File: src/rtl/dice_round_ctrl.sv
// ---------------------------------------------------------------------------
// dice_round_ctrl
//
// Round/score controller for a two-player dice game. Each round is started
// by a start pulse, scored on the first legal dice_valid, and followed by a
// result-hold period. After ROUNDS rounds the winner-display period runs,
// then the block parks in DONE until start begins a new game.
//
// Parameters
//   ROUNDS        rounds per game (1..15)
//   HOLD_CYCLES   result-hold cycles after each round (>= 1)
//   FINAL_CYCLES  winner-display cycles (>= 1)
//
// Ports
//   clk          system clock, rising edge
//   rst          asynchronous active-high reset
//   start        single-cycle pulse: begin a round / a new game
//   dice1/dice2  die values, legal 1..6
//   dice_valid   single-cycle pulse: dice1/dice2 valid this cycle
//   times        animation enable for the LED display stage
//   is_final     game over, display shows the winner
//   is_finish    winner display period has elapsed
//   score1/2     player points
//   round        completed-round count
// ---------------------------------------------------------------------------
module dice_round_ctrl #(
    parameter int ROUNDS       = 5,
    parameter int HOLD_CYCLES  = 1_000_000,
    parameter int FINAL_CYCLES = 5_000_000
) (
    input  logic       clk,
    input  logic       rst,
    input  logic       start,
    input  logic [2:0] dice1,
    input  logic [2:0] dice2,
    input  logic       dice_valid,
    output logic       times,
    output logic       is_final,
    output logic       is_finish,
    output logic [3:0] score1,
    output logic [3:0] score2,
    output logic [3:0] round
);

    // One shared counter serves both the hold and the final periods; it is
    // wide enough for the larger of the two.
    localparam int CNT_MAX = (HOLD_CYCLES > FINAL_CYCLES) ? HOLD_CYCLES : FINAL_CYCLES;
    localparam int CW      = (CNT_MAX > 1) ? $clog2(CNT_MAX + 1) : 1;

    localparam logic [CW-1:0] HOLD_LAST  = CW'(HOLD_CYCLES - 1);
    localparam logic [CW-1:0] FINAL_LAST = CW'(FINAL_CYCLES - 1);
    localparam logic [3:0]    ROUNDS_L   = 4'(ROUNDS);

    typedef enum logic [2:0] {
        IDLE  = 3'd0,
        ROLL  = 3'd1,
        HOLD  = 3'd2,
        FINAL = 3'd3,
        DONE  = 3'd4
    } state_t;

    state_t        state_reg, state_next;
    logic [CW-1:0] cnt_reg, cnt_next;
    logic [3:0]    score1_next, score2_next, round_next;
    logic          times_next, is_final_next, is_finish_next;
    logic          dice_legal;

    // A die value of 0 or 7 cannot come from a real die.
    assign dice_legal = (dice1 != 3'd0) && (dice1 != 3'd7) &&
                        (dice2 != 3'd0) && (dice2 != 3'd7);

    always_comb begin
        state_next  = state_reg;
        cnt_next    = cnt_reg;
        score1_next = score1;
        score2_next = score2;
        round_next  = round;

        case (state_reg)
            IDLE: begin
                // start wins over any dice_valid seen in the same cycle
                if (start) begin
                    state_next = ROLL;
                end
            end
            ROLL: begin
                if (dice_valid && dice_legal) begin
                    if (dice1 > dice2) begin
                        score1_next = score1 + 4'd1;
                    end else if (dice2 > dice1) begin
                        score2_next = score2 + 4'd1;
                    end
                    round_next = round + 4'd1;
                    cnt_next   = '0;
                    state_next = HOLD;
                end
            end
            HOLD: begin
                if (cnt_reg == HOLD_LAST) begin
                    cnt_next   = '0;
                    state_next = (round == ROUNDS_L) ? FINAL : IDLE;
                end else begin
                    cnt_next = cnt_reg + 1'b1;
                end
            end
            FINAL: begin
                if (cnt_reg == FINAL_LAST) begin
                    cnt_next   = '0;
                    state_next = DONE;
                end else begin
                    cnt_next = cnt_reg + 1'b1;
                end
            end
            DONE: begin
                if (start) begin
                    score1_next = 4'd0;
                    score2_next = 4'd0;
                    round_next  = 4'd0;
                    state_next  = ROLL;
                end
            end
            default: begin
                state_next = IDLE;
                cnt_next   = '0;
            end
        endcase

        // Status flags are decoded from the next state so that the registered
        // copies line up with the state they describe.
        times_next     = (state_next == ROLL) || (state_next == FINAL);
        is_final_next  = (state_next == FINAL) || (state_next == DONE);
        is_finish_next = (state_next == DONE);
    end

    always_ff @(posedge clk or posedge rst) begin
        if (rst) begin
            state_reg <= IDLE;
            cnt_reg   <= '0;
            score1    <= 4'd0;
            score2    <= 4'd0;
            round     <= 4'd0;
            times     <= 1'b0;
            is_final  <= 1'b0;
            is_finish <= 1'b0;
        end else begin
            state_reg <= state_next;
            cnt_reg   <= cnt_next;
            score1    <= score1_next;
            score2    <= score2_next;
            round     <= round_next;
            times     <= times_next;
            is_final  <= is_final_next;
            is_finish <= is_finish_next;
        end
    end

endmodule
File: config.mk
export PLATFORM = ihp-sg13g2
export DESIGN_NAME = dice_round_ctrl
export DESIGN_NICKNAME = d
export VERILOG_FILES = /design/src/rtl/dice_round_ctrl.sv
export SDC_FILE = /design/constraint.sdc
export NUM_CORES = 1
export LEC_CHECK = 0
export BUFFER_PORTS_ARGS = -buffer_cell sg13g2_buf_2
export CORE_ASPECT_RATIO = 1.25
export CORE_MARGIN = 18
export CORE_UTILIZATION = 55
export CTS_CLUSTER_SIZE = 8
export DETAILED_ROUTE_END_ITERATION = 16
export GPL_TIMING_DRIVEN = 1
export PLACE_DENSITY = 0.75
export SETUP_SLACK_MARGIN = 0.05
export SLEW_MARGIN = 20
export SYNTH_ARGS = -nofsm -noshare
export SYNTH_HDL_FRONTEND = slang
export SYNTH_SLANG_ARGS = --single-unit
File: constraint.sdc
create_clock -name clk -period 2.76 [get_ports clk]
set_input_delay 0.138 -clock clk [delete_from_list [all_inputs] [get_ports clk]]
set_output_delay 0.138 -clock clk [all_outputs]
set_load 0.02 [all_outputs]
; Yosys cells after proc, flatten, opt, wreduce, memory -nomap -nowiden
; Index checks and enable logic that the tools add are counted.
[totals]
elab_cells = 67
input_bits = 10
register_bits = 41
[op_classes]
n_mux = 20
magnitude_cmp = 2
add_sub_neg = 4
n_bitwise = 1
eq_ne = 17
reduce_logical = 15
[ops]
columns = cell, n
row1 = $pmux W23 S4, 1
row2 = $mux W23, 3
row3 = $mux W4, 7
row4 = $pmux W4 S2, 3
row5 = $add A23 B1 Y23 const B, 1
row6 = $eq A23 B20 Y1 const B, 1
row7 = $eq A23 B23 Y1 const B, 1
row8 = $add A4 B1 Y4 const B, 3
row9 = $mux W3, 4
row10 = $pmux W3 S4, 1
row11 = $ne A2 B2 Y1 const B, 5
row12 = $eq A3 B2 Y1 const B, 3
row13 = $eq A3 B1 Y1 const B, 2
row14 = $eq A3 B3 Y1 const B, 2
row15 = $gt A3 B3 Y1, 2
row16 = $ne A3 B3 Y1 const B, 2
row17 = $reduce_bool A3 Y1, 2
row18 = $reduce_and A5 Y1, 1
row19 = $eq A4 B3 Y1 const B, 1
row20 = $logic_and A1 B1 Y1, 4
row21 = $reduce_and A4 Y1, 1
row22 = $logic_not A3 Y1, 1
row23 = $reduce_and A3 Y1, 1
row24 = $logic_or A1 B1 Y1, 2
row25 = 5 further kinds, 5

; Depth between registers and ports, before layout
; Gate-level depths: netlist of run 1.
[depth]
depth_word = 9
depth_mapped = 7
ltp_nobuf = 5

; Worst setup path after synthesis of run 1
; Ideal clock, no wire load.
[synth_timing]
path_kind = register -> register
from = reg cnt_reg[2]
to = reg cnt_reg[21]
path_stages_with_launch = 7
n_path_buf = 1
arrival_time_ns = 1.082
t_required_ns = 2.640
setup_slack_ns = 1.558
cell_sequence = dfrbpq_1 -> nand4_1 -> buf_4 -> nor4_2 -> nand4_1 -> or3_1 -> nand3_1
[synth_between]
elab_chain_cells = 3
[synth_rtl]
columns = element, line_no
row1 = "start, declared", 63  ; logic [CW-1:0] cnt_reg, cnt_next;
row2 = "start signal, assigned", 147  ; cnt_reg <= cnt_next;
row3 = "$add A23 B1 Y23, or another cell as far along", "103, 111"
row4 = $mux W23 (on tied branches), "99, 107"
row5 = $pmux W23 S4 *, 79  ; case (state_reg)
; Mark *: on every way between the ends. The rest lies on a longest branch, timed or not.
; A chain may end at the register's enable or synchronous reset.

; Worst setup path in the final report of run 1
[layout_timing]
from = reg cnt_reg[8]
to = reg state_reg[1]
[layout_between]
elab_chain_cells = 3
[layout_rtl]
columns = element, line_no
row1 = $eq A23 B20 Y1 or $eq A23 B23 Y1 (tied branches), "99, 107"
row2 = $mux W3 (on tied branches), "99, 107"
row3 = $pmux W3 S4 *, 79
row4 = via state_next[1], 62  ; state_t state_reg, state_next;
row5 = "end signal, assigned", 146  ; state_reg <= state_next;
row6 = "end, declared", 62
; Mark *: on every way through the listed nets, which the timed path passes. The rest lies on a longest branch.

==> results of run 1 <==
[layout make-up]
cell class              instances  area, µm²
clock buffers                   9        131
clock inverters                 1       5.44
fillers                       448       3020
inverters                      28        152
multi-input cells             234       2380
flip-flops and latches         39       1910
repair buffers                 46        377
[through the flow]
stage / area [µm²] / cells / utilization (%) / hold slack (ns)
after global routing: 4950 / 357 / 62.1 / 0.105
final: 4950 / 357 / 62.1 / 0.125
after global placement: 4820 / 347 / 60.4 / 0.313
after detailed placement: 4820 / 347 / 60.4 / 0.322
after floorplan: 4560 / 315 / - / 0.272
after CTS: 4950 / 357 / 62.1 / 0.111
[worst paths after layout]
check | start | cells past startpoint | endpoint | slack [ns]
max in group asynchronous | rst | 4 | cnt_reg[13] | 2.02
worst min-delay path | start | 3 | times | 0.12
worst min register to register | round[3] | 2 | round[3] | 0.33
worst max-delay path | cnt_reg[8] | 5 | state_reg[1] | 1.25
worst max register to register | cnt_reg[8] | 5 | state_reg[1] | 1.25
min in group asynchronous | rst | 2 | cnt_reg[12] | 0.23
[per-layer routing]
layer,vias to the layer above,GRT usage (%)
Metal1,1244,-
Metal5,-,0
Metal2,1080,21.1
Metal3,106,10.3
Metal4,0,0.376
[report_power, final]
group	internal [mW]	switching, mW
Combinational	0.180	0.321
Clock	0.120	0.125
Sequential	0.908	0.0692
Total	1.21	0.516
[layout by cell type (no fill, tap or decap), types with 2 or more instances in the layout]
cell	n
dfrbpq_1	39
o21ai_1	37
nand3_1	32
inv_1	29
buf_2	24
buf_1	22
nand2_1	20
nor3_1	16
nor2_1	15
nand4_1	15
nor4_1	15
and2_1	12
a21oi_1	11
mux2_1	10
buf_4	9
nor2b_1	8
a22oi_1	7
or2_1	5
or3_1	4
and3_1	4
a21o_1	4
nand3b_1	4
nor4_2	4
xor2_1	3
nand2b_1	2
xnor2_1	2
[cells by family (layout without fill, tap and decap cells)]
family          count (synthesis)  in the layout  synth area share [%]
compound gates                 60             60                  12.7
buf+inv                        42             84                  5.93
xor+xnor                        5              5                  1.59
mux                            10             10                  3.98
flops                          39             39                  41.9
simple gates                  159            159                  33.9
[worst reg2reg max path: cells and delay by family, from the launching register on]
kind,cells,stage delay (ns)
AOI/OAI and AO/OA,1,0.09
DFF,1,0.22
and+or+nand+nor,4,1.08
==> reports/results.tsv, run 1 <==
stage	metric	value	unit
final_layout	diode count	0	
final_layout	max FFs per register	23	
timing	relative slew slack	81.3	%
global_routing	first-pass GRT wire length	14.1	mm
detailed_routing	routed wl Metal3	3.39	mm
place	pre-CTS setup slack	1.26	ns
setup_path	crit path capture type	register	
flow_run	max-cap violations	0	
place	HPWL after detailed placement	6.75	mm
global_routing	Tot GR Track Use	7.60	%
setup_path	Crit path buffers/inverters	0	
detailed_routing	Metal2 wire length	4.68	mm
floorplanning	Die W	117	µm
timing	Fmax	0.663	GHz
clocking	clock tree buffer depth	2	
detailed_routing	DR WL Metal4	556	µm
clocking	H-tree levels	3	
clocking	setup bufs post-CTS	0	
floorplanning	Core Region	7970	µm²
clocking	clock slew at reported path FFs	0.04	ns
timing	setup slack after layout	1.25	ns
clocking	PostCTS Resize Cnt	0	
logic_synthesis	Synthesis Warnings	1	
logic_synthesis	Main synth FF type	dfrbpq_1	
place	RD Place Congestion	0.514	
logic_synthesis	post-synth top area cell	dfrbpq_1	
detailed_routing	Pre-antenna DRT Iters	4	
setup_path	Worst path top cell family by delay	simple AND/OR/NAND/NOR gates	
detailed_routing	Post-Route WL	8.62	mm
timing	Clock Skew	0.00775	ns
global_routing	initial antenna violation count	0	
timing	TNS Setup	0	ns
power_and_ir_drop	peak supply drop	2830	µV
timing	max-fanout violation count	0	
logic_synthesis	Synth top area share	41.9	%
logic_synthesis	synth unique cells	30	
detailed_routing	DR WL/cell	24.2	µm
timing	Period minus WS final	1.51	ns
logic_synthesis	top cells by area, synth	dfrbpq_1, o21ai_1, nand3_1	
logic_synthesis	Synth Register Bits	39	
detailed_routing	Top Layer Used	Metal4	
setup_path	Max stage delay cell, worst path	nand4_1	
clocking	Num Clock Sinks	39	
final_layout	final-stage net count	368	
logic_synthesis	mapped cell area	4560	µm²
logic_synthesis	Avg Cell Area, Syn	14.5	µm²
clocking	CTS hold repair buffers	0	
floorplanning	Starting Density	57.2	%
setup_path	critical path required time	2.86	ns
final_layout	share of cells above drive strength 1	10.6	%
detailed_routing	via count	2430	
clocking	clock latency on the worst-skew pair	0.23	ns
setup_path	Startpoint Class	register	
timing	RSZ-0062 raised after global routing	no	
detailed_routing	Initial DRC Count	175	
logic_synthesis	top-count cell post-synth	dfrbpq_1	
floorplanning	Tap Cells	0	
setup_path	max incr delay on CP	0.47	ns
power_and_ir_drop	pwr dens	348	nW/µm²
global_routing	largest net degree at the start of global routing	9	
logic_synthesis	Synth top cells by count	dfrbpq_1, o21ai_1, nand3_1	
clocking	CTS tree	done	
logic_synthesis	Cells after Synth	315	
timing	final worst path period share	54.6	%
final_layout	Layout area overhead	8.68	%
clocking	CTS Buf Count	9	
floorplanning	Rows	26	
detailed_routing	antenna violation net count after detailed routing	0	
logic_synthesis	sequential fraction of the synthesis area	41.9	%
setup_path	critical path peak fanout	8	
logic_synthesis	Synth Net Count	325	
timing	Final Max Tran Viols	0	
detailed_routing	Remaining DRCs	0	
timing	Worst-Margin Slew	0.470	ns
place	IO Port Bufs	24	
run_status	run status	finished, final reports clean	
floorplanning	die height	138	µm
setup_path	Setup CP Type	register to register	
power_and_ir_drop	total design power	1.72	mW
clocking	root buf cell	buf_4	
global_routing	GRT Residual Overflow	0	
worst_hold_path	hold crit path type	input pin to register	
floorplanning	Top Ports	25	
setup_path	crit-path cells	nand3_1 > nor4_1 > nand4_1 > nand2_1 > o21ai_1	
timing	Final Hold Vio Count	0	
power_and_ir_drop	Pleak	203	nW
global_routing	vias in the first global route	2366	
setup_path	CP arrival	1.61	ns
timing	endpoints failing setup	0	
floorplanning	die area	16200	µm²
detailed_routing	routed vias/inst	6.81	
Power figures use the tool's default switching activity.
==> run 2, diff against run 1 <==
Settings changed: ABC_AREA set to 1, PLACE_DENSITY 0.75 to 0.77.
Clock period 2.76 ns to 1.4 ns, I/O delays scaled along.
==> reports/results.tsv, run 2 <==
stage	metric	value	unit
setup_path	R2R setup slack	0.02	ns
setup_path	max incr delay on CP	0.20	ns
timing	Clock Skew	0.00768	ns
logic_synthesis	post-synth top area cell	dfrbpq_1	
detailed_routing	Pre-antenna DRT Iters	4	
place	placed insts	323	
logic_synthesis	mapped cell area	3890	µm²
place	HPWL after detailed placement	5.35	mm
setup_path	Startpoint Class	register	
timing	Final Hold Vio Count	0	
floorplanning	die height	130	µm
final_layout	Post-Layout Cell Count	358	
timing	final worst path period share	98.5	%
timing	Fmax	0.725	GHz
setup_path	Max stage delay cell, worst path	dfrbpq_2	
clocking	H-tree levels	3	
timing	max-fanout violation count	0	
timing	worst hold slack	0.0889	ns
final_layout	Layout fillers	338	
floorplanning	die area	14500	µm²
logic_synthesis	Synth top area share	49.1	%
power_and_ir_drop	peak supply drop	11900	µV
floorplanning	Rows	24	
global_routing	vias in the first global route	1922	
timing	Period minus WS final	1.38	ns
place	RD Place Congestion	0.512	
logic_synthesis	top cells by area, synth	dfrbpq_1, nand2_1, inv_1	
floorplanning	Die W	111	µm
clocking	Num Clock Sinks	39	
detailed_routing	Initial DRC Count	164	
final_layout	share of cells above drive strength 1	18.2	%
floorplanning	Starting Density	57.3	%
timing	RSZ-0062 raised after global routing	yes	
floorplanning	Top Ports	25	
setup_path	CP arrival	1.48	ns
global_routing	GRT Metal2 Usage	19.4	%
setup_path	crit-path cells	buf_1 > buf_1 > buf_1 > buf_1 > buf_1 > buf_1 > buf_1 > buf_1 > buf_1 > buf_1 > buf_1 > buf_1 > buf_1 > nand4_1 > o21ai_1	
place	IO Port Bufs	24	
flow_run	max-cap violations	0	
timing	Final Max Tran Viols	0	
setup_path	crit path capture type	register	
timing	relative slew slack	89.4	%
logic_synthesis	Avg Cell Area, Syn	13.9	µm²
setup_path	Setup CP Type	register to register	
clocking	clock tree buffer depth	2	
global_routing	first-pass GRT wire length	11.2	mm
power_and_ir_drop	pwr dens	833	nW/µm²
setup_path	worst r2r src	cnt_reg[0]	
clocking	clock latency on the worst-skew pair	0.23	ns
floorplanning	Tap Cells	0	
clocking	CTS Buf Count	9	
detailed_routing	Remaining DRCs	0	
final_layout	final-stage net count	369	
timing	endpoints failing setup	0	
clocking	CTS tree	done	
setup_path	R2R Path End	cnt_reg[2]	
floorplanning	Core Region	6790	µm²
worst_hold_path	hold crit path type	input pin to register	
clocking	root buf cell	buf_4	
final_layout	max FFs per register	23	
detailed_routing	DR WL/cell	20.1	µm
global_routing	Tot GR Track Use	6.95	%
worst_hold_path	min-delay src	start	
setup_path	critical path peak fanout	3	
timing	Worst-Margin Slew	0.267	ns
global_routing	Metal4 GRT Util	0	%
run_status	run status	finished, final reports clean	
global_routing	largest net degree at the start of global routing	9	
logic_synthesis	Synth Register Bits	39	
final_layout	commonest cells after routing, fill and taps aside	inv_1, nand2_1, buf_1	
clocking	CTS hold repair buffers	0	
detailed_routing	via count	2091	
clocking	clock slew at reported path FFs	0.04	ns
global_routing	GRT Residual Overflow	0	
worst_hold_path	WHS Endpoint	times	
final_layout	Layout area overhead	18.6	%
setup_path	Reg2Reg Depth	15	
final_layout	diode count	0	
logic_synthesis	sequential fraction of the synthesis area	49.1	%
global_routing	initial antenna violation count	0	
detailed_routing	routed vias/inst	5.84	
logic_synthesis	Synthesis Warnings	1	
setup_path	Most common cell on crit path	buf_1	
setup_path	critical path required time	1.50	ns
logic_synthesis	Synth Net Count	291	
detailed_routing	antenna violation net count after detailed routing	0	
logic_synthesis	Main synth FF type	dfrbpq_1	
detailed_routing	Post-Route WL	7.20	mm
worst_hold_path	Hold Path Stages	3	
logic_synthesis	Cells after Synth	281	
global_routing	Metal3 Resource Use GR	9.57	%
logic_synthesis	Synth top cells by count	nand2_1, inv_1, dfrbpq_1	
logic_synthesis	synth unique cells	25	
global_routing	most used routing layer	Metal2	
logic_synthesis	top-count cell post-synth	nand2_1	
power_and_ir_drop	Pleak	160	nW
==> run 2: changes by cell type in the layout (fill, tap and decap cells not counted), sizes merged, moves of 9 or more <==
cell,before,now
o21ai,37,22
nor4,19,3
inv,29,49
mux2,10,0
nand2,20,50
nand4,15,6
nand3,32,23
and2,12,1
buf,55,78
nor2,15,33
==> run 2: critical path: cells and delay by family (launching register included) <==
kind / cells / cell delay, ns
buffers and inverters: 13 / 0.91
DFF: 1 / 0.20
and+or+nand+nor: 1 / 0.10
AOI/OAI and AO/OA: 1 / 0.05
==> run 2: worst max path at each step <==
stage	start	endpoint	slack, ns	cells past startpoint
after floorplan	times	score1[2]	0.16	9
after global placement	cnt_reg[1]	cnt_reg[14]	0.07	10
after detailed placement	cnt_reg[1]	cnt_reg[11]	0.05	9
after CTS	cnt_reg[0]	cnt_reg[18]	0.06	10
after global routing	cnt_reg[0]	cnt_reg[2]	-0.06	15
final	cnt_reg[0]	cnt_reg[2]	0.02	15
==> run 2: timing repair <==
item / CTS / global route
pin swaps: 0 / 12
resized for setup: 1 / 17
setup buffers: 0 / 25
endpoints found under the setup margin: 1 / 25
endpoints found under the hold margin: 0 / 0
==> run 2: layout make-up <==
cell class	count	area, µm²	area share (%)
Timing Repair Buffer	69	555	12.0
Clock buffer	9	131	2.83
Multi-Input combinational cell	192	1740	37.6
Clock inverter	1	5.44	0.118
Sequential cell	39	1910	41.5
Inverter	48	274	5.93
==> run 2: report_power, final <==
| group | total (mW) | switching, mW | internal [mW] |
|---|---|---|---|
| Sequential | 2.11 | 0.163 | 1.95 |
| Combinational | 1.25 | 0.770 | 0.482 |
| Clock | 0.484 | 0.246 | 0.237 |
==> run 2: cell families (layout without fill, tap and decap cells) <==
| kind of cell | after synthesis | in the layout | share of synthesized area (%) |
|---|---|---|---|
| and+or+nand+nor | 144 | 144 | 31.7 |
| buffers and inverters | 50 | 127 | 7.22 |
| AOI/OAI and AO/OA | 44 | 44 | 10.5 |
| DFF | 39 | 39 | 49.1 |
| xor gates and xnor gates | 4 | 4 | 1.49 |
==> run 2: stage by stage <==
stage               TNS [ns]  cell area [µm²]  power, mW  utilization [%]  setup WS (ns)
floorplan                  0             3890       2.84                -          0.163
global placement           0             4240       3.21             62.5         0.0739
detailed placement         0             4240       3.23             62.5         0.0520
CTS                        0             4380       3.71             64.5         0.0585
global route         -0.0795             4620       4.09             68.0        -0.0635
finish                     0             4620       3.85             68.0         0.0216
==> run 2: layer usage <==
metal	routed length, µm	vias to the layer above
Metal5	0	-
Metal3	2710	74
Metal2	4100	913
Metal1	-	1104
Metal4	395	0
==> run 3, diff against run 2 <==
Settings changed: CELL_PAD_IN_SITES_DETAIL_PLACEMENT set to 0, CELL_PAD_IN_SITES_GLOBAL_PLACEMENT set to 1, CORE_MARGIN 18 to 17, CORE_UTILIZATION 55 to 45, CTS_BUF_LIST set to sg13g2_buf_16, PLACE_DENSITY 0.77 to 0.8.
==> reports/results.tsv, run 3 (synthesis results as in run 2) <==
stage	metric	value	unit
run_status	run status	finished, final reports clean	
floorplanning	Starting Density	46.2	%
detailed_routing	via count	1982	
timing	Final Hold Vio Count	0	
floorplanning	Tap Cells	0	
detailed_routing	antenna violation net count after detailed routing	0	
clocking	clock slew at reported path FFs	0.02	ns
timing	Worst-Margin Slew	0.219	ns
global_routing	initial antenna violation count	0	
floorplanning	die area	16200	µm²
timing	endpoints failing setup	0	
timing	final worst path period share	87.8	%
floorplanning	Core Region	8430	µm²
timing	worst hold slack	0.142	ns
timing	relative slew slack	91.3	%
timing	Final Max Tran Viols	0	
timing	RSZ-0062 raised after global routing	yes	
clocking	CTS Buf Count	9	
detailed_routing	routed vias/inst	5.81	
setup_path	Max stage delay cell, worst path	dfrbpq_1	
timing	max-fanout violation count	0	
setup_path	critical path peak fanout	5	
clocking	H-tree levels	3	
clocking	clock tree buffer depth	2	
place	HPWL after detailed placement	5.49	mm
clocking	root buf cell	buf_16	
setup_path	crit-path cells	nand2_2 > nor3_2 > nand3_1 > buf_2 > nor3_2 > nand3_1 > buf_1 > and2_1 > o21ai_1	
floorplanning	Die W	117	µm
place	placed insts	322	
power_and_ir_drop	Pleak	252	nW
timing	TNS Setup	0	ns
clocking	CTS hold repair buffers	0	
final_layout	commonest cells after routing, fill and taps aside	nand2_1, inv_1, dfrbpq_1	
place	RD Place Congestion	0.498	
power_and_ir_drop	peak supply drop	10700	µV
global_routing	vias in the first global route	2038	
flow_run	max-cap violations	0	
final_layout	Layout area overhead	22.2	%
detailed_routing	Remaining DRCs	0	
detailed_routing	DR WL/cell	20.6	µm
final_layout	most common cell after layout, fill and taps aside	nand2_1	
detailed_routing	DR WL Metal4	288	µm
final_layout	diode count	0	
detailed_routing	Top Layer Used	Metal4	
global_routing	first-pass GRT wire length	11.8	mm
final_layout	max FFs per register	23	
setup_path	crit path capture type	register	
worst_hold_path	Hold Path Stages	3	
timing	Fmax	0.814	GHz
clocking	clock latency on the worst-skew pair	0.16	ns
detailed_routing	Pre-antenna DRT Iters	4	
final_layout	final-stage net count	352	
setup_path	CP arrival	1.26	ns
place	IO Port Bufs	24	
worst_hold_path	hold crit path type	input pin to register	
global_routing	GRT Residual Overflow	0	
final_layout	Post-Layout Cell Count	341	
floorplanning	Top Ports	25	
setup_path	critical path required time	1.43	ns
floorplanning	die height	138	µm
power_and_ir_drop	pwr dens	956	nW/µm²
clocking	CTS tree	done	
timing	Period minus WS final	1.23	ns
setup_path	max incr delay on CP	0.20	ns
place	DP Area	4240	µm²
detailed_routing	Metal2 wire length	3.95	mm
global_routing	Tot GR Track Use	6.42	%
final_layout	share of cells above drive strength 1	17.9	%
floorplanning	Rows	27	
final_layout	post-route cell area	4760	µm²
timing	Clock Skew	0.00391	ns
setup_path	Reg2Reg Depth	9	
setup_path	Setup CP Type	register to register	
detailed_routing	Initial DRC Count	102	
setup_path	Startpoint Class	register	
global_routing	largest net degree at the start of global routing	9	
detailed_routing	Post-Route WL	7.02	mm
clocking	Num Clock Sinks	39	
detailed_routing	routed wl Metal3	2.78	mm
run 3: changes by cell type in the layout (fill, tap and decap cells not counted), sizes merged:
cell / before / now
buf: 78 / 61
run 3: worst paths after layout:
check,endpoint,startpoint,slack [ns]
worst max register to register,cnt_reg[21],cnt_reg[1],0.17
max in group asynchronous,round[1],rst,0.74
min in group asynchronous,cnt_reg[10],rst,0.27
worst min register to register,cnt_reg[19],cnt_reg[19],0.30
worst max-delay path,cnt_reg[21],cnt_reg[1],0.17
worst min-delay path,times,start,0.14
run 3: final cells by class:
class                      count  area (µm²)
clock inverter                 1        5.44
timing repair buffer          52         428
sequential                    39        1910
multi-input combinational    192        1740
inverter                      48         269
fill                         491        3670
clock buffer                   9         408
run 3: report_power, final:
part           switching (mW)  total [mW]  internal, mW
clock                   0.359        1.29         0.934
combinational           0.723        1.15         0.428
sequential              0.158        2.11          1.95
total                    1.24        4.55          3.31
run 3: per-stage QoR:
| stage | worst slack [ns] | utilization [%] | power (mW) |
|---|---|---|---|
| 5_1_grt | 0.0336 | 56.5 | 4.80 |
| 3_5_place_dp | 0.115 | 50.3 | 3.24 |
| 6_report | 0.171 | 56.5 | 4.55 |
| 2_1_floorplan | 0.163 | - | 2.84 |
| 3_3_place_gp | 0.120 | 50.3 | 3.22 |
| 4_1_cts | 0.0817 | 55.2 | 4.54 |
run 3: repair_timing:
item                       in CTS  in global routing
setup endpoints to repair       0                 24
setup buffers                   0                  9
gates resized for setup         0                 12
run 3: critical path, delay by kind of cell, from the launching register on:
| kind | cells | cell delay [ns] |
|---|---|---|
| DFF | 1 | 0.20 |
| buffers and inverters | 2 | 0.23 |
| and+or+nand+nor | 6 | 0.58 |
| AOI/OAI and AO/OA | 1 | 0.09 |
run 3: routing by layer:
metal   vias to the layer above  global-route usage (%)
Metal1                     1066                       -
Metal2                      876                    17.5
Metal3                       40                    9.07
Metal4                        0                   0.233
Metal5                        -                       0
